### src/rtl/multiword_add_pkg.sv
// ============================================================================
// Module   : multiword_add_pkg
// Purpose  : Shared types and constants for the multi-word add/sub sequencer.
// Revision : 1.0 - initial release
// ============================================================================
`default_nettype none

package multiword_add_pkg;

  // Width of one datapath slice handled per clock.
  localparam int BYTE_W = 8;

  // Sequencer states.
  typedef enum logic [1:0] {
    IDLE = 2'd0,
    RUN  = 2'd1,
    DONE = 2'd2
  } state_t;

endpackage : multiword_add_pkg

`default_nettype wire

### src/rtl/multiword_add_ctrl_full_adder_8bit.sv
// ============================================================================
// Module   : full_adder_8bit
// Purpose  : 8-bit ripple-carry adder slice reused once per byte.
// Revision : 1.0 - initial release
// ============================================================================
`default_nettype none

module full_adder_8bit
  import multiword_add_pkg::*;
(
  input  logic [BYTE_W-1:0] a_in,
  input  logic [BYTE_W-1:0] b_in,
  input  logic              c_in,
  output logic [BYTE_W-1:0] sum_out,
  output logic              c_out
);

  logic [BYTE_W:0] carry_chain;

  assign carry_chain[0] = c_in;

  // One full-adder cell per bit, carries rippling upward.
  generate
    for (genvar i = 0; i < BYTE_W; i++) begin : g_bit
      assign sum_out[i]       = a_in[i] ^ b_in[i] ^ carry_chain[i];
      assign carry_chain[i+1] = (a_in[i] & b_in[i]) | (carry_chain[i] & (a_in[i] ^ b_in[i]));
    end
  endgenerate

  assign c_out = carry_chain[BYTE_W];

endmodule : full_adder_8bit

`default_nettype wire

### src/rtl/multiword_add_ctrl.sv
// ============================================================================
// Module   : multiword_add_ctrl
// Purpose  : Multi-byte add/subtract sequencer, one byte per clock, LSB first,
//            sharing a single 8-bit ripple adder.
// Revision : 1.0 - initial release
// ============================================================================
`default_nettype none

module multiword_add_ctrl
  import multiword_add_pkg::*;
#(
  parameter  int NUM_BYTES = 4,
  localparam int W         = 8 * NUM_BYTES,
  localparam int CNT_W     = $clog2(NUM_BYTES)
) (
  input  logic         clk,
  input  logic         rst_n,
  input  logic         start_in,
  input  logic         sub_in,
  input  logic [W-1:0] a_in,
  input  logic [W-1:0] b_in,
  input  logic         carry_in,
  output logic         ready_out,
  output logic [W-1:0] sum_out,
  output logic         carry_out,
  output logic         overflow_out,
  output logic         done_out
);

  localparam logic [CNT_W-1:0] LAST_IDX = CNT_W'(NUM_BYTES - 1);

  state_t             state_q, state_d;
  logic [CNT_W-1:0]   idx_q,   idx_d;
  logic [W-1:0]       a_q,     a_d;
  logic [W-1:0]       b_q,     b_d;      // already inverted for subtract
  logic               c_q,     c_d;      // inter-byte carry
  logic [W-1:0]       sum_q,   sum_d;
  logic               carry_q, carry_d;
  logic               ovf_q,   ovf_d;
  logic               done_q,  done_d;
  logic               ready_q, ready_d;

  logic [BYTE_W-1:0]  add_a;
  logic [BYTE_W-1:0]  add_b;
  logic [BYTE_W-1:0]  add_sum;
  logic               add_cout;

  // Select the current byte of each operand for the shared adder.
  assign add_a = a_q[idx_q*BYTE_W +: BYTE_W];
  assign add_b = b_q[idx_q*BYTE_W +: BYTE_W];

  full_adder_8bit inst_full_adder_8bit (
    .a_in    (add_a),
    .b_in    (add_b),
    .c_in    (c_q),
    .sum_out (add_sum),
    .c_out   (add_cout)
  );

  // Next-state logic: accept in IDLE, one byte per RUN cycle, pulse in DONE.
  always_comb begin
    state_d = state_q;
    idx_d   = idx_q;
    a_d     = a_q;
    b_d     = b_q;
    c_d     = c_q;
    sum_d   = sum_q;
    carry_d = carry_q;
    ovf_d   = ovf_q;
    done_d  = 1'b0;
    ready_d = ready_q;

    case (state_q)
      IDLE: begin
        if (start_in) begin
          // Subtract is a + ~b + 1; the caller's carry_in is ignored then.
          a_d     = a_in;
          b_d     = sub_in ? ~b_in : b_in;
          c_d     = sub_in ? 1'b1 : carry_in;
          sum_d   = '0;
          carry_d = 1'b0;
          ovf_d   = 1'b0;
          idx_d   = '0;
          ready_d = 1'b0;
          state_d = RUN;
        end
      end
      RUN: begin
        sum_d[idx_q*BYTE_W +: BYTE_W] = add_sum;
        c_d = add_cout;
        if (idx_q == LAST_IDX) begin
          // Signed overflow: like-signed inputs produced a differently-signed result.
          carry_d = add_cout;
          ovf_d   = (a_q[W-1] == b_q[W-1]) && (add_sum[BYTE_W-1] != a_q[W-1]);
          done_d  = 1'b1;
          idx_d   = '0;
          state_d = DONE;
        end else begin
          idx_d = idx_q + 1'b1;
        end
      end
      DONE: begin
        ready_d = 1'b1;
        state_d = IDLE;
      end
      default: begin
        ready_d = 1'b1;
        state_d = IDLE;
      end
    endcase
  end

  // State and output registers with synchronous active-low reset.
  always_ff @(posedge clk) begin
    if (!rst_n) begin
      state_q <= IDLE;
      idx_q   <= '0;
      a_q     <= '0;
      b_q     <= '0;
      c_q     <= 1'b0;
      sum_q   <= '0;
      carry_q <= 1'b0;
      ovf_q   <= 1'b0;
      done_q  <= 1'b0;
      ready_q <= 1'b1;
    end else begin
      state_q <= state_d;
      idx_q   <= idx_d;
      a_q     <= a_d;
      b_q     <= b_d;
      c_q     <= c_d;
      sum_q   <= sum_d;
      carry_q <= carry_d;
      ovf_q   <= ovf_d;
      done_q  <= done_d;
      ready_q <= ready_d;
    end
  end

  assign ready_out    = ready_q;
  assign sum_out      = sum_q;
  assign carry_out    = carry_q;
  assign overflow_out = ovf_q;
  assign done_out     = done_q;

endmodule : multiword_add_ctrl

`default_nettype wire

### config.mk
export PLATFORM = ihp-sg13g2
export DESIGN_NAME = multiword_add_ctrl
export DESIGN_NICKNAME = d
export VERILOG_FILES = /design/src/rtl/multiword_add_pkg.sv /design/src/rtl/multiword_add_ctrl_full_adder_8bit.sv /design/src/rtl/multiword_add_ctrl.sv
export SDC_FILE = /design/constraint.sdc
export NUM_CORES = 1
export LEC_CHECK = 0
export BUFFER_PORTS_ARGS = -buffer_cell sg13g2_buf_2
export CAP_MARGIN = 20
export CELL_PAD_IN_SITES_DETAIL_PLACEMENT = 1
export CELL_PAD_IN_SITES_GLOBAL_PLACEMENT = 1
export CORE_MARGIN = 20
export CORE_UTILIZATION = 45
export CTS_CLUSTER_SIZE = 6
export DETAILED_ROUTE_END_ITERATION = 8
export MAX_ROUTING_LAYER = Metal4
export PLACE_DENSITY_LB_ADDON = 0.1
export SLEW_MARGIN = 10
export SYNTH_ARGS = -nofsm -noshare
export SYNTH_HDL_FRONTEND = slang
export SYNTH_SLANG_ARGS = --single-unit
### constraint.sdc
create_clock -name clk -period 2.11 [get_ports clk]
set_input_delay 0.1055 -clock clk [delete_from_list [all_inputs] [get_ports clk]]
set_output_delay 0.1055 -clock clk [all_outputs]
set_load 0.02 [all_outputs]
==> run_results.csv, run 1 <==
group,metric,value,unit
detailed_routing,drt_iter0_drc,192,
global_routing,overflow,0,
power,cellPowerDensity,395,nW/µm²
die,die_w,189,µm
yosys,synth_largest_area_cell,"dfrbpq_1",
yosys,syn-cell-area,9980,µm²
die,num_tap_cells,0,
yosys,synthCells,578,
cts,path_clk_slew,0.03,ns
critical_path,crit_type,"reg2reg",
global_routing,grt_max_degree,17,
cts,htree_levels,4,
cts,cts_resized,0,
cells_and_area,stdcell_area,13000,µm²
die,rows,38,
yosys,yosys_warnings,1,
sta,fmax,513,MHz
place,io_buffers,104,
place,dp_hpwl,18400,µm
yosys,synth_top_area_share,51.5,%
die,io_pins,105,
place,place_ws,0.141,ns
sta,worstMarginPinSlew,0.553,ns
critical_path,crit_path_max_incr_delay,0.28,ns
die,dieArea,35700,µm²
die,initial_core_util,46.9,%
critical_path,cp.required,2.28,ns
global_routing,grt_pass1_wl,35700,µm
yosys,ys_seq_elements,105,
critical_path,worstPathMaxFanout,8,
worst_hold_path,hp-class,"in2reg",
yosys,synth.top_cells.by_area,"dfrbpq_1, xnor2_1, mux4_1",
critical_path,crit_path_start_kind,"flop",
cts,cts_buffer_depth,2,
yosys,synth_ff_type,"dfrbpq_1",
critical_path,cp.arrival,2.12,ns
sta,worst_slack,0.162,ns
sta,setup_viol,0,
critical_path,cp_cell_sequence,"buf_8, mux4_1, a22oi_1, a221oi_1, o21ai_1, buf_1, xnor2_1, a22oi_1, nor2_1",
run,drv_cap,0,
cells_and_area,insertedDiodeCount,0,
global_routing,grtUsageTotal,11.9,%
critical_path,cp_top_family,"compound AO/OA/AOI/OAI gates",
sta,period_needed,1.95,ns
yosys,syn_avg_cell_area,17.3,µm²
critical_path,crit_path_end_kind,"flop",
sta,finalHoldViolations,0,
detailed_routing,via_per_inst,5.49,
global_routing,grt_pass1_vias,5261,
cells_and_area,area_growth_syn_to_layout,30.6,%
run_status,status,"finished with violations",
critical_path,cp_common_cell,"a22oi_1",
die,coreArea,21300,µm²
place,routabilityCongestion,0.656,
detailed_routing,first_pass_iters,4,
detailed_routing,finalWirelength,22800,µm
sta,clock_skew,0.00321,ns
yosys,synth_cell_types,30,
cts,numCtsBuffers,17,
critical_path,path_buf_inv,2,
cells_and_area,nets,918,
detailed_routing,drc,0,
cells_and_area,drive_gt1_share,15.3,%
detailed_routing,wl_per_cell,26.6,µm
die,die_h,189,µm
sta,fin_crit_sh,92.3,%
detailed_routing,num_vias,4687,
cts,clock-sinks,105,
cells_and_area,mostFrequentLayoutCell,"buf_2",
cts,clk_latency,0.30,ns
power,peakVddDrop,4.51,mV
detailed_routing,ant_nets,0,
sta,slew_headroom,78.0,%
sta,final-max-slew-violation-count,0,
critical_path,slowest_stage,"dfrbpq_1",
cells_and_area,final_cell_mix,"buf_2, dfrbpq_1, tiehi",
power,leakage,0.511,µW
cts,cts-root-buf,"buf_8",
global_routing,antenna_found_initial,0,
place,placed_cell_area,11700,µm²
yosys,ys_seq_area_share,51.5,%
sta,drv_fanout,1,
sta,setup_tns,0,ns
cts,cts_tree,"built",
run_status,violations,"fanout limit",
[cells in the mapped netlist (all sizes together) (2+ instances only)]
master,instances
nand2b,38
and3,2
dfrbpq,105
a221oi,4
nand2,83
and2,2
nor3,6
mux2,6
a21o,4
xor2,2
nor2,66
o21ai,56
or2,4
xnor2,44
nand3b,2
mux4,16
nand3,10
buf,44
a22oi,24
a21oi,40
inv,15
[repair_timing]
| action | in CTS | in global routing |
|---|---|---|
| setup endpoints to repair | 0 | 6 |
| endpoints found under the hold margin | 31 | 0 |
| hold buffers | 31 | 0 |
| setup buffers | 0 | 2 |
[sequential cells by signal, summed over array words and instances (netlist names)]
register and count:
idx_q 2, a_q 32, carry_out 1, ready_out 1
state_q 2, sum_out 32, c_q 1, overflow_out 1
b_q 32, done_out 1
[power by group]
| group | switching (µW) | internal (µW) | total (µW) |
|---|---|---|---|
| Clock | 575 | 1140 | 1720 |
| Sequential | 48.3 | 2820 | 2860 |
| Combinational | 304 | 264 | 567 |
[logic make-up after synthesis]
kind of cell | Yosys count | share of synthesized area [%]
AOI/OAI and AO/OA | 128 | 12.4
xor gates and xnor gates | 46 | 6.69
buffers and inverters | 59 | 4.69
DFF | 105 | 51.5
muxes | 22 | 7.20
other | 1 | 0.0727
and+or+nand+nor | 217 | 17.4
[final timing paths]
kind                            startpoint                       end  slack (ns)  cells after the start
setup reg to reg     idx_q[0]$_SDFFE_PN0P_  sum_out[21]$_SDFFE_PN0P_        0.16                      9
hold reg to reg   sum_out[31]$_SDFFE_PN0P_  sum_out[31]$_SDFFE_PN0P_        0.29                      2
setup / recovery     idx_q[0]$_SDFFE_PN0P_  sum_out[21]$_SDFFE_PN0P_        0.16                      9
hold / removal                    a_in[19]      a_q[19]$_SDFFE_PN0P_       0.003                      3
[worst min-delay path, delay by kind of cell]
family                 cells  cell delay [ns]
and+or+nand+nor            1             0.04
AOI/OAI and AO/OA          1             0.05
buffers and inverters      1             0.06
[area by class of cell]
cell class                      instances  area (µm²)
Clock buffer                           17         749
Sequential cell                       105        5140
Tie cell                              105         762
Timing Repair Buffer                  192        1900
Fill cell                            1402        8270
Clock inverter                          7        38.1
Multi-Input combinational cell        413        4360
Inverter                               15        81.6
[stage by stage]
stage               utilization [%]  power [µW]  hold WS, ns  instances
detailed placement             55.1        3410        0.284        797
floorplan                         -        3240        0.211        682
global placement               55.1        3390        0.278        797
finish                         61.2        5150      0.00308        854
CTS                            61.1        5180     0.000497        852
global route                   61.2        5310      0.00705        854
[per-layer routing]
metal	up-vias	global-route usage, %	routed length, µm
Metal5	-	-	0
Metal1	2498	-	-
Metal4	0	0.348	490
Metal3	63	13.5	9830
Metal2	2126	21.5	12400
Note: power is estimated with default switching activity, not from simulation.
==> inputs of run 2 (changes only) <==
- CELL_PAD_IN_SITES_DETAIL_PLACEMENT: 1 -> 2
- CELL_PAD_IN_SITES_GLOBAL_PLACEMENT: 1 -> 2
- CORE_MARGIN: 20 -> 35
- CORE_UTILIZATION: 45 -> 38
- PLACE_DENSITY_LB_ADDON: 0.1 -> 0.05
==> run 2 against run 1 <==
Compared with the run above: the run still ends with fanout limit unresolved; first-iteration DRC count down 34%; critical endpoint is now sum_out[6]$_SDFFE_PN0P_; combinational power is 0.9% higher; global-route usage down 3.0 points; clock power hardly changed.
==> run_results.csv, run 2 (synthesis gave the netlist of run 1 again) <==
group,metric,value,unit
cts,clk_latency,0.31,ns
detailed_routing,metal3_length,11800,µm
critical_path,crit_start,"idx_q[0]$_SDFFE_PN0P_",
place,place_ws,0.205,ns
detailed_routing,via_per_inst,5.45,
cts,postCtsSetupBuffers,0,
cts,htree_levels,4,
critical_path,regToRegEndpoint,"sum_out[6]$_SDFFE_PN0P_",
sta,rsz0062_at_grt,"no",
cts,numCtsBuffers,17,
detailed_routing,num_vias,4646,
sta,final-max-slew-violation-count,0,
run_status,status,"finished with violations",
run,drv_cap,0,
detailed_routing,wl_per_cell,30.6,µm
critical_path,cp_cell_sequence,"buf_8, buf_1, mux4_1, nand2_1, nand3_1, o21ai_1, buf_1, o21ai_1, nand3b_1, o21ai_1",
critical_path,r2r_slack,0.20,ns
sta,period_needed,1.91,ns
place,io_buffers,104,
cells_and_area,nFillCells,1626,
die,io_pins,105,
critical_path,crit_type,"reg2reg",
cells_and_area,final_cell_mix,"buf_2, dfrbpq_1, tiehi",
detailed_routing,metal2Wirelength,14100,µm
global_routing,overflow,0,
detailed_routing,metal4WireLength,186,µm
place,dp_hpwl,21300,µm
critical_path,r2r-start,"idx_q[0]$_SDFFE_PN0P_",
worst_hold_path,hold_depth,3,
cts,cts-root-buf,"buf_8",
cells_and_area,area_growth_syn_to_layout,30.4,%
critical_path,slowest_stage,"mux4_1",
power,peakVddDrop,7.10,mV
critical_path,reg2reg_depth,10,
worst_hold_path,hp-class,"in2reg",
sta,worst_slack,0.196,ns
sta,drv_fanout,1,
die,initial_core_util,38.9,%
detailed_routing,finalWirelength,26100,µm
cells_and_area,insertedDiodeCount,0,
die,rows,42,
cts,cts_tree,"built",
cells_and_area,drive_gt1_share,14.8,%
die,num_tap_cells,0,
die,dieArea,53900,µm²
cells_and_area,mostFrequentLayoutCell,"buf_2",
critical_path,crit_path_max_incr_delay,0.35,ns
sta,fin_crit_sh,90.7,%
cts,clock-sinks,105,
place,routabilityCongestion,0.681,
die,coreArea,25700,µm²
cells_and_area,nets,917,
global_routing,grt_pass1_vias,5297,
sta,setup_viol,0,
power,leakage,0.846,µW
run_status,violations,"fanout limit",
cts,cts_buffer_depth,2,
sta,clock_skew,0.00829,ns
detailed_routing,ant_nets,0,
critical_path,crit_path_end_kind,"flop",
detailed_routing,drc,0,
critical_path,crit_path_start_kind,"flop",
global_routing,grt_pass1_wl,39800,µm
power,cellPowerDensity,398,nW/µm²
critical_path,cp.arrival,2.08,ns
cts,path_clk_slew,0.03,ns
sta,fmax,522,MHz
critical_path,worstPathMaxFanout,7,
global_routing,grtUsageTotal,8.93,%
sta,finalHoldViolations,0,
detailed_routing,drt_iter0_drc,126,
critical_path,cp_common_cell,"o21ai_1",
global_routing,grt_max_degree,17,
critical_path,cp.required,2.28,ns
die,die_w,232,µm
detailed_routing,first_pass_iters,4,
critical_path,cp-endpoint,"sum_out[6]$_SDFFE_PN0P_",
die,die_h,232,µm
sta,slew_headroom,83.7,%
sta,setup_tns,0,ns
sta,worstMarginPinSlew,0.410,ns
global_routing,antenna_found_initial,0,
[run 2: metal layers]
layer | vias up | part of all wire (%) | GRT usage (%)
Metal1 | 2496 | - | -
Metal2 | 2126 | 54 | 15.8
Metal3 | 24 | 45 | 10.6
Metal4 | 0 | 0.71 | 0
Metal5 | - | 0 | -
[run 2: critical path, delay by kind of cell, from the launching register on]
kind | cells | cell delay (ns)
AOI/OAI and AO/OA | 3 | 0.37
muxes | 1 | 0.35
and+or+nand+nor | 3 | 0.43
DFF | 1 | 0.20
buffers and inverters | 3 | 0.42
[run 2: area by class of cell]
type | count | area, µm² | share of cell area (%)
inverters | 15 | 81.6 | 0.627
clock buffers | 17 | 749 | 5.76
tie cells | 105 | 762 | 5.85
multi-input cells | 413 | 4360 | 33.5
repair buffers | 191 | 1880 | 14.4
clock inverters | 7 | 38.1 | 0.293
flip-flops and latches | 105 | 5140 | 39.5
[run 2: how the worst min path moves through the flow]
stage / endpoint / slack, ns / start
6_report: a_q[19]$_SDFFE_PN0P_ / 0.01 / a_in[19]
2_1_floorplan: a_q[0]$_SDFFE_PN0P_ / 0.21 / a_in[0]
5_1_grt: a_q[19]$_SDFFE_PN0P_ / 0.009 / a_in[19]
3_5_place_dp: a_q[0]$_SDFFE_PN0P_ / 0.28 / a_in[0]
3_3_place_gp: sum_out[28]$_SDFFE_PN0P_ / 0.28 / sum_out[28]$_SDFFE_PN0P_
4_1_cts: a_q[19]$_SDFFE_PN0P_ / 0.01 / a_in[19]
[run 2: stage by stage]
stage	std cells	instance area [µm²]	hold slack, ns	util, %	power [µW]
detailed placement	798	11700	0.284	45.6	3420
global route	853	13000	0.00892	50.7	5350
floorplan	682	10700	0.211	-	3240
CTS	853	13000	0.0136	50.7	5210
finish	853	13000	0.0104	50.7	5180
global placement	798	11700	0.276	45.6	3400
[run 2: where the power goes]
part | internal (µW) | switching, µW
logic | 262 | 310
clock network | 1150 | 594
registers | 2820 | 47.8
total | 4220 | 952
[run 2: what timing repair did]
action / 4_1_cts / 5_1_grt
endpoints found under the hold margin: 31 / 0
gates resized for setup: 0 / 0
hold buffers: 31 / 0
==> inputs of run 3 (changes only) <==
- PLACE_DENSITY: default -> 0.8
- PLACE_DENSITY_LB_ADDON: 0.05 -> default
==> run 3 against run 2 <==
Compared with the run above: the run still ends with fanout limit unresolved; die area did not move; first-iteration DRC count up 110%; utilization hardly changed; clock power is essentially flat; wire length grew 4.8%; non-clock buffer count stayed put; via count up 2.7%; worst hold slack gained 0.071 ns; sequential power about the same; sequential share of layout area barely moved; critical path depth fell by 2; global-route usage rose by 0.42 points; critical endpoint is now sum_out[21]$_SDFFE_PN0P_; largest cell class unchanged.
==> run_results.csv, run 3 (synthesis gave the netlist of run 1 again) <==
group,metric,value,unit
critical_path,crit_path_max_incr_delay,0.33,ns
sta,fmax,516,MHz
cts,htree_levels,4,
cts,numCtsBuffers,17,
critical_path,cp_common_cell,"o21ai_1",
cts,path_clk_slew,0.03,ns
sta,clock_skew,0.00603,ns
die,coreArea,25700,µm²
power,p_seq_share,55.3,%
cts,cts_tree,"built",
critical_path,cp.required,2.28,ns
sta,holdWs,0.0817,ns
detailed_routing,wl_per_cell,32.0,µm
die,dieArea,53900,µm²
sta,period_needed,1.94,ns
global_routing,antenna_found_initial,0,
run,drv_cap,0,
sta,drv_fanout,1,
cells_and_area,final_cell_mix,"buf_2, tiehi, dfrbpq_1",
run_status,violations,"fanout limit",
sta,worstMarginPinSlew,0.397,ns
global_routing,grt_pass1_vias,5407,
critical_path,reg2reg_depth,8,
cts,clock-sinks,105,
sta,rsz0062_at_grt,"no",
cts,clk_latency,0.31,ns
critical_path,regToRegEndpoint,"sum_out[21]$_SDFFE_PN0P_",
worst_hold_path,hold_end,"b_q[27]$_SDFFE_PN0P_",
die,rows,42,
sta,final-max-slew-violation-count,0,
run_status,status,"finished with violations",
place,routabilityCongestion,0.664,
global_routing,grt_pass1_wl,41300,µm
critical_path,slowest_stage,"mux4_1",
power,comb_power_share,11.1,%
worst_hold_path,hp-start,"b_in[27]",
power,p_sw,967,µW
critical_path,crit_start,"idx_q[0]$_SDFFE_PN0P_",
detailed_routing,ant_nets,0,
die,die_h,232,µm
cells_and_area,drive_gt1_share,15.6,%
place,dp_hpwl,21900,µm
detailed_routing,first_pass_iters,4,
die,die_w,232,µm
power,pwr-share-clk,33.6,%
die,io_pins,105,
detailed_routing,drt_iter0_drc,265,
place,io_buffers,104,
place,placed_cell_area,11700,µm²
sta,setup_tns,0,ns
die,initial_core_util,38.9,%
detailed_routing,num_vias,4770,
critical_path,r2r-start,"idx_q[0]$_SDFFE_PN0P_",
worst_hold_path,hold_depth,5,
power,p_sw_share,18.6,%
cells_and_area,mostFrequentLayoutCell,"buf_2",
cells_and_area,area_growth_syn_to_layout,30.5,%
critical_path,cp_cell_sequence,"mux4_1, o21ai_1, a221oi_1, o21ai_1, buf_1, xnor2_1, a22oi_1, nor2_1",
cells_and_area,insertedDiodeCount,0,
critical_path,cp.arrival,2.11,ns
die,num_tap_cells,0,
sta,slew_headroom,84.2,%
worst_hold_path,hp-class,"in2reg",
critical_path,r2r_slack,0.17,ns
cts,cts-root-buf,"buf_8",
global_routing,grt_max_degree,17,
power,cellPowerDensity,399,nW/µm²
critical_path,crit_type,"reg2reg",
cells_and_area,nets,917,
critical_path,crit_path_end_kind,"flop",
global_routing,overflow,0,
sta,finalHoldViolations,0,
detailed_routing,drc,0,
power,internal_power,4230,µW
cells_and_area,fin_util,50.7,%
global_routing,grtUsageTotal,9.36,%
cts,cts_buffer_depth,2,
sta,setup_viol,0,
detailed_routing,via_per_inst,5.59,
power,leakage,0.847,µW
detailed_routing,finalWirelength,27300,µm
critical_path,worstPathMaxFanout,7,
power,peakVddDrop,7.79,mV
sta,fin_crit_sh,91.9,%
critical_path,crit_path_start_kind,"flop",
cells_and_area,stdcell_area,13000,µm²
run 3: cell count changes in the layout (fill, tap and decap cells not counted), sizes merged:
cell | before | now
buf | 177 | 176
dlygate4sd3 | 31 | 32
run 3: worst max path at each step:
stage	endpoint	slack (ns)	cells after the start
floorplan	overflow_out$_SDFFE_PN0P_	0.41	10
global placement	sum_out[21]$_SDFFE_PN0P_	0.24	9
detailed placement	overflow_out$_SDFFE_PN0P_	0.14	8
CTS	sum_out[21]$_SDFFE_PN0P_	0.12	9
global route	sum_out[21]$_SDFFE_PN0P_	0.06	9
finish	sum_out[21]$_SDFFE_PN0P_	0.17	8
run 3: cell type report:
| class | instances | area [µm²] |
|---|---|---|
| clock buffers | 17 | 749 |
| fillers | 1626 | 12700 |
| multi-input cells | 413 | 4360 |
| tie cells | 105 | 762 |
| repair buffers | 191 | 1890 |
| flip-flops and latches | 105 | 5150 |
| clock inverters | 7 | 38.1 |
| inverters | 15 | 81.6 |
run 3: routing by layer:
| metal | wire length, µm | global-route usage, % | share of wire, % |
|---|---|---|---|
| Metal5 | 0 | - | 0 |
| Metal4 | 246 | 0.0630 | 0.90 |
| Metal3 | 11700 | 10.4 | 43 |
| Metal2 | 15300 | 17.4 | 56 |
run 3: stage by stage:
stage	setup WS [ns]	total power, µW	cells
global route	0.0563	5370	853
floorplan	0.415	3240	682
global placement	0.240	3400	797
finish	0.172	5190	853
detailed placement	0.136	3430	797
CTS	0.115	5210	853
run 3: power groups by stage:
stage / combinational (µW) / sequential [µW] / clock [µW]
5_1_grt: 636 / 2880 / 1860
3_5_place_dp: 529 / 2900 / 0
6_report: 574 / 2870 / 1750
4_1_cts: 568 / 2870 / 1770
3_3_place_gp: 507 / 2900 / 0
2_1_floorplan: 366 / 2870 / 0
run 3: critical path: cells and delay by family (launching register included):
| kind | cells | cell delay, ns |
|---|---|---|
| AOI/OAI and AO/OA | 4 | 0.80 |
| xor gates and xnor gates | 1 | 0.20 |
| buffers and inverters | 1 | 0.13 |
| DFF | 1 | 0.27 |
| muxes | 1 | 0.33 |
| and+or+nand+nor | 1 | 0.09 |
run 3: timing repair:
action | 4_1_cts | 5_1_grt
hold endpoints to repair | 32 | 0
gates resized for setup | 0 | 3
endpoints found under the setup margin | 0 | 7
setup buffers | 0 | 0
hold buffers | 32 | 0
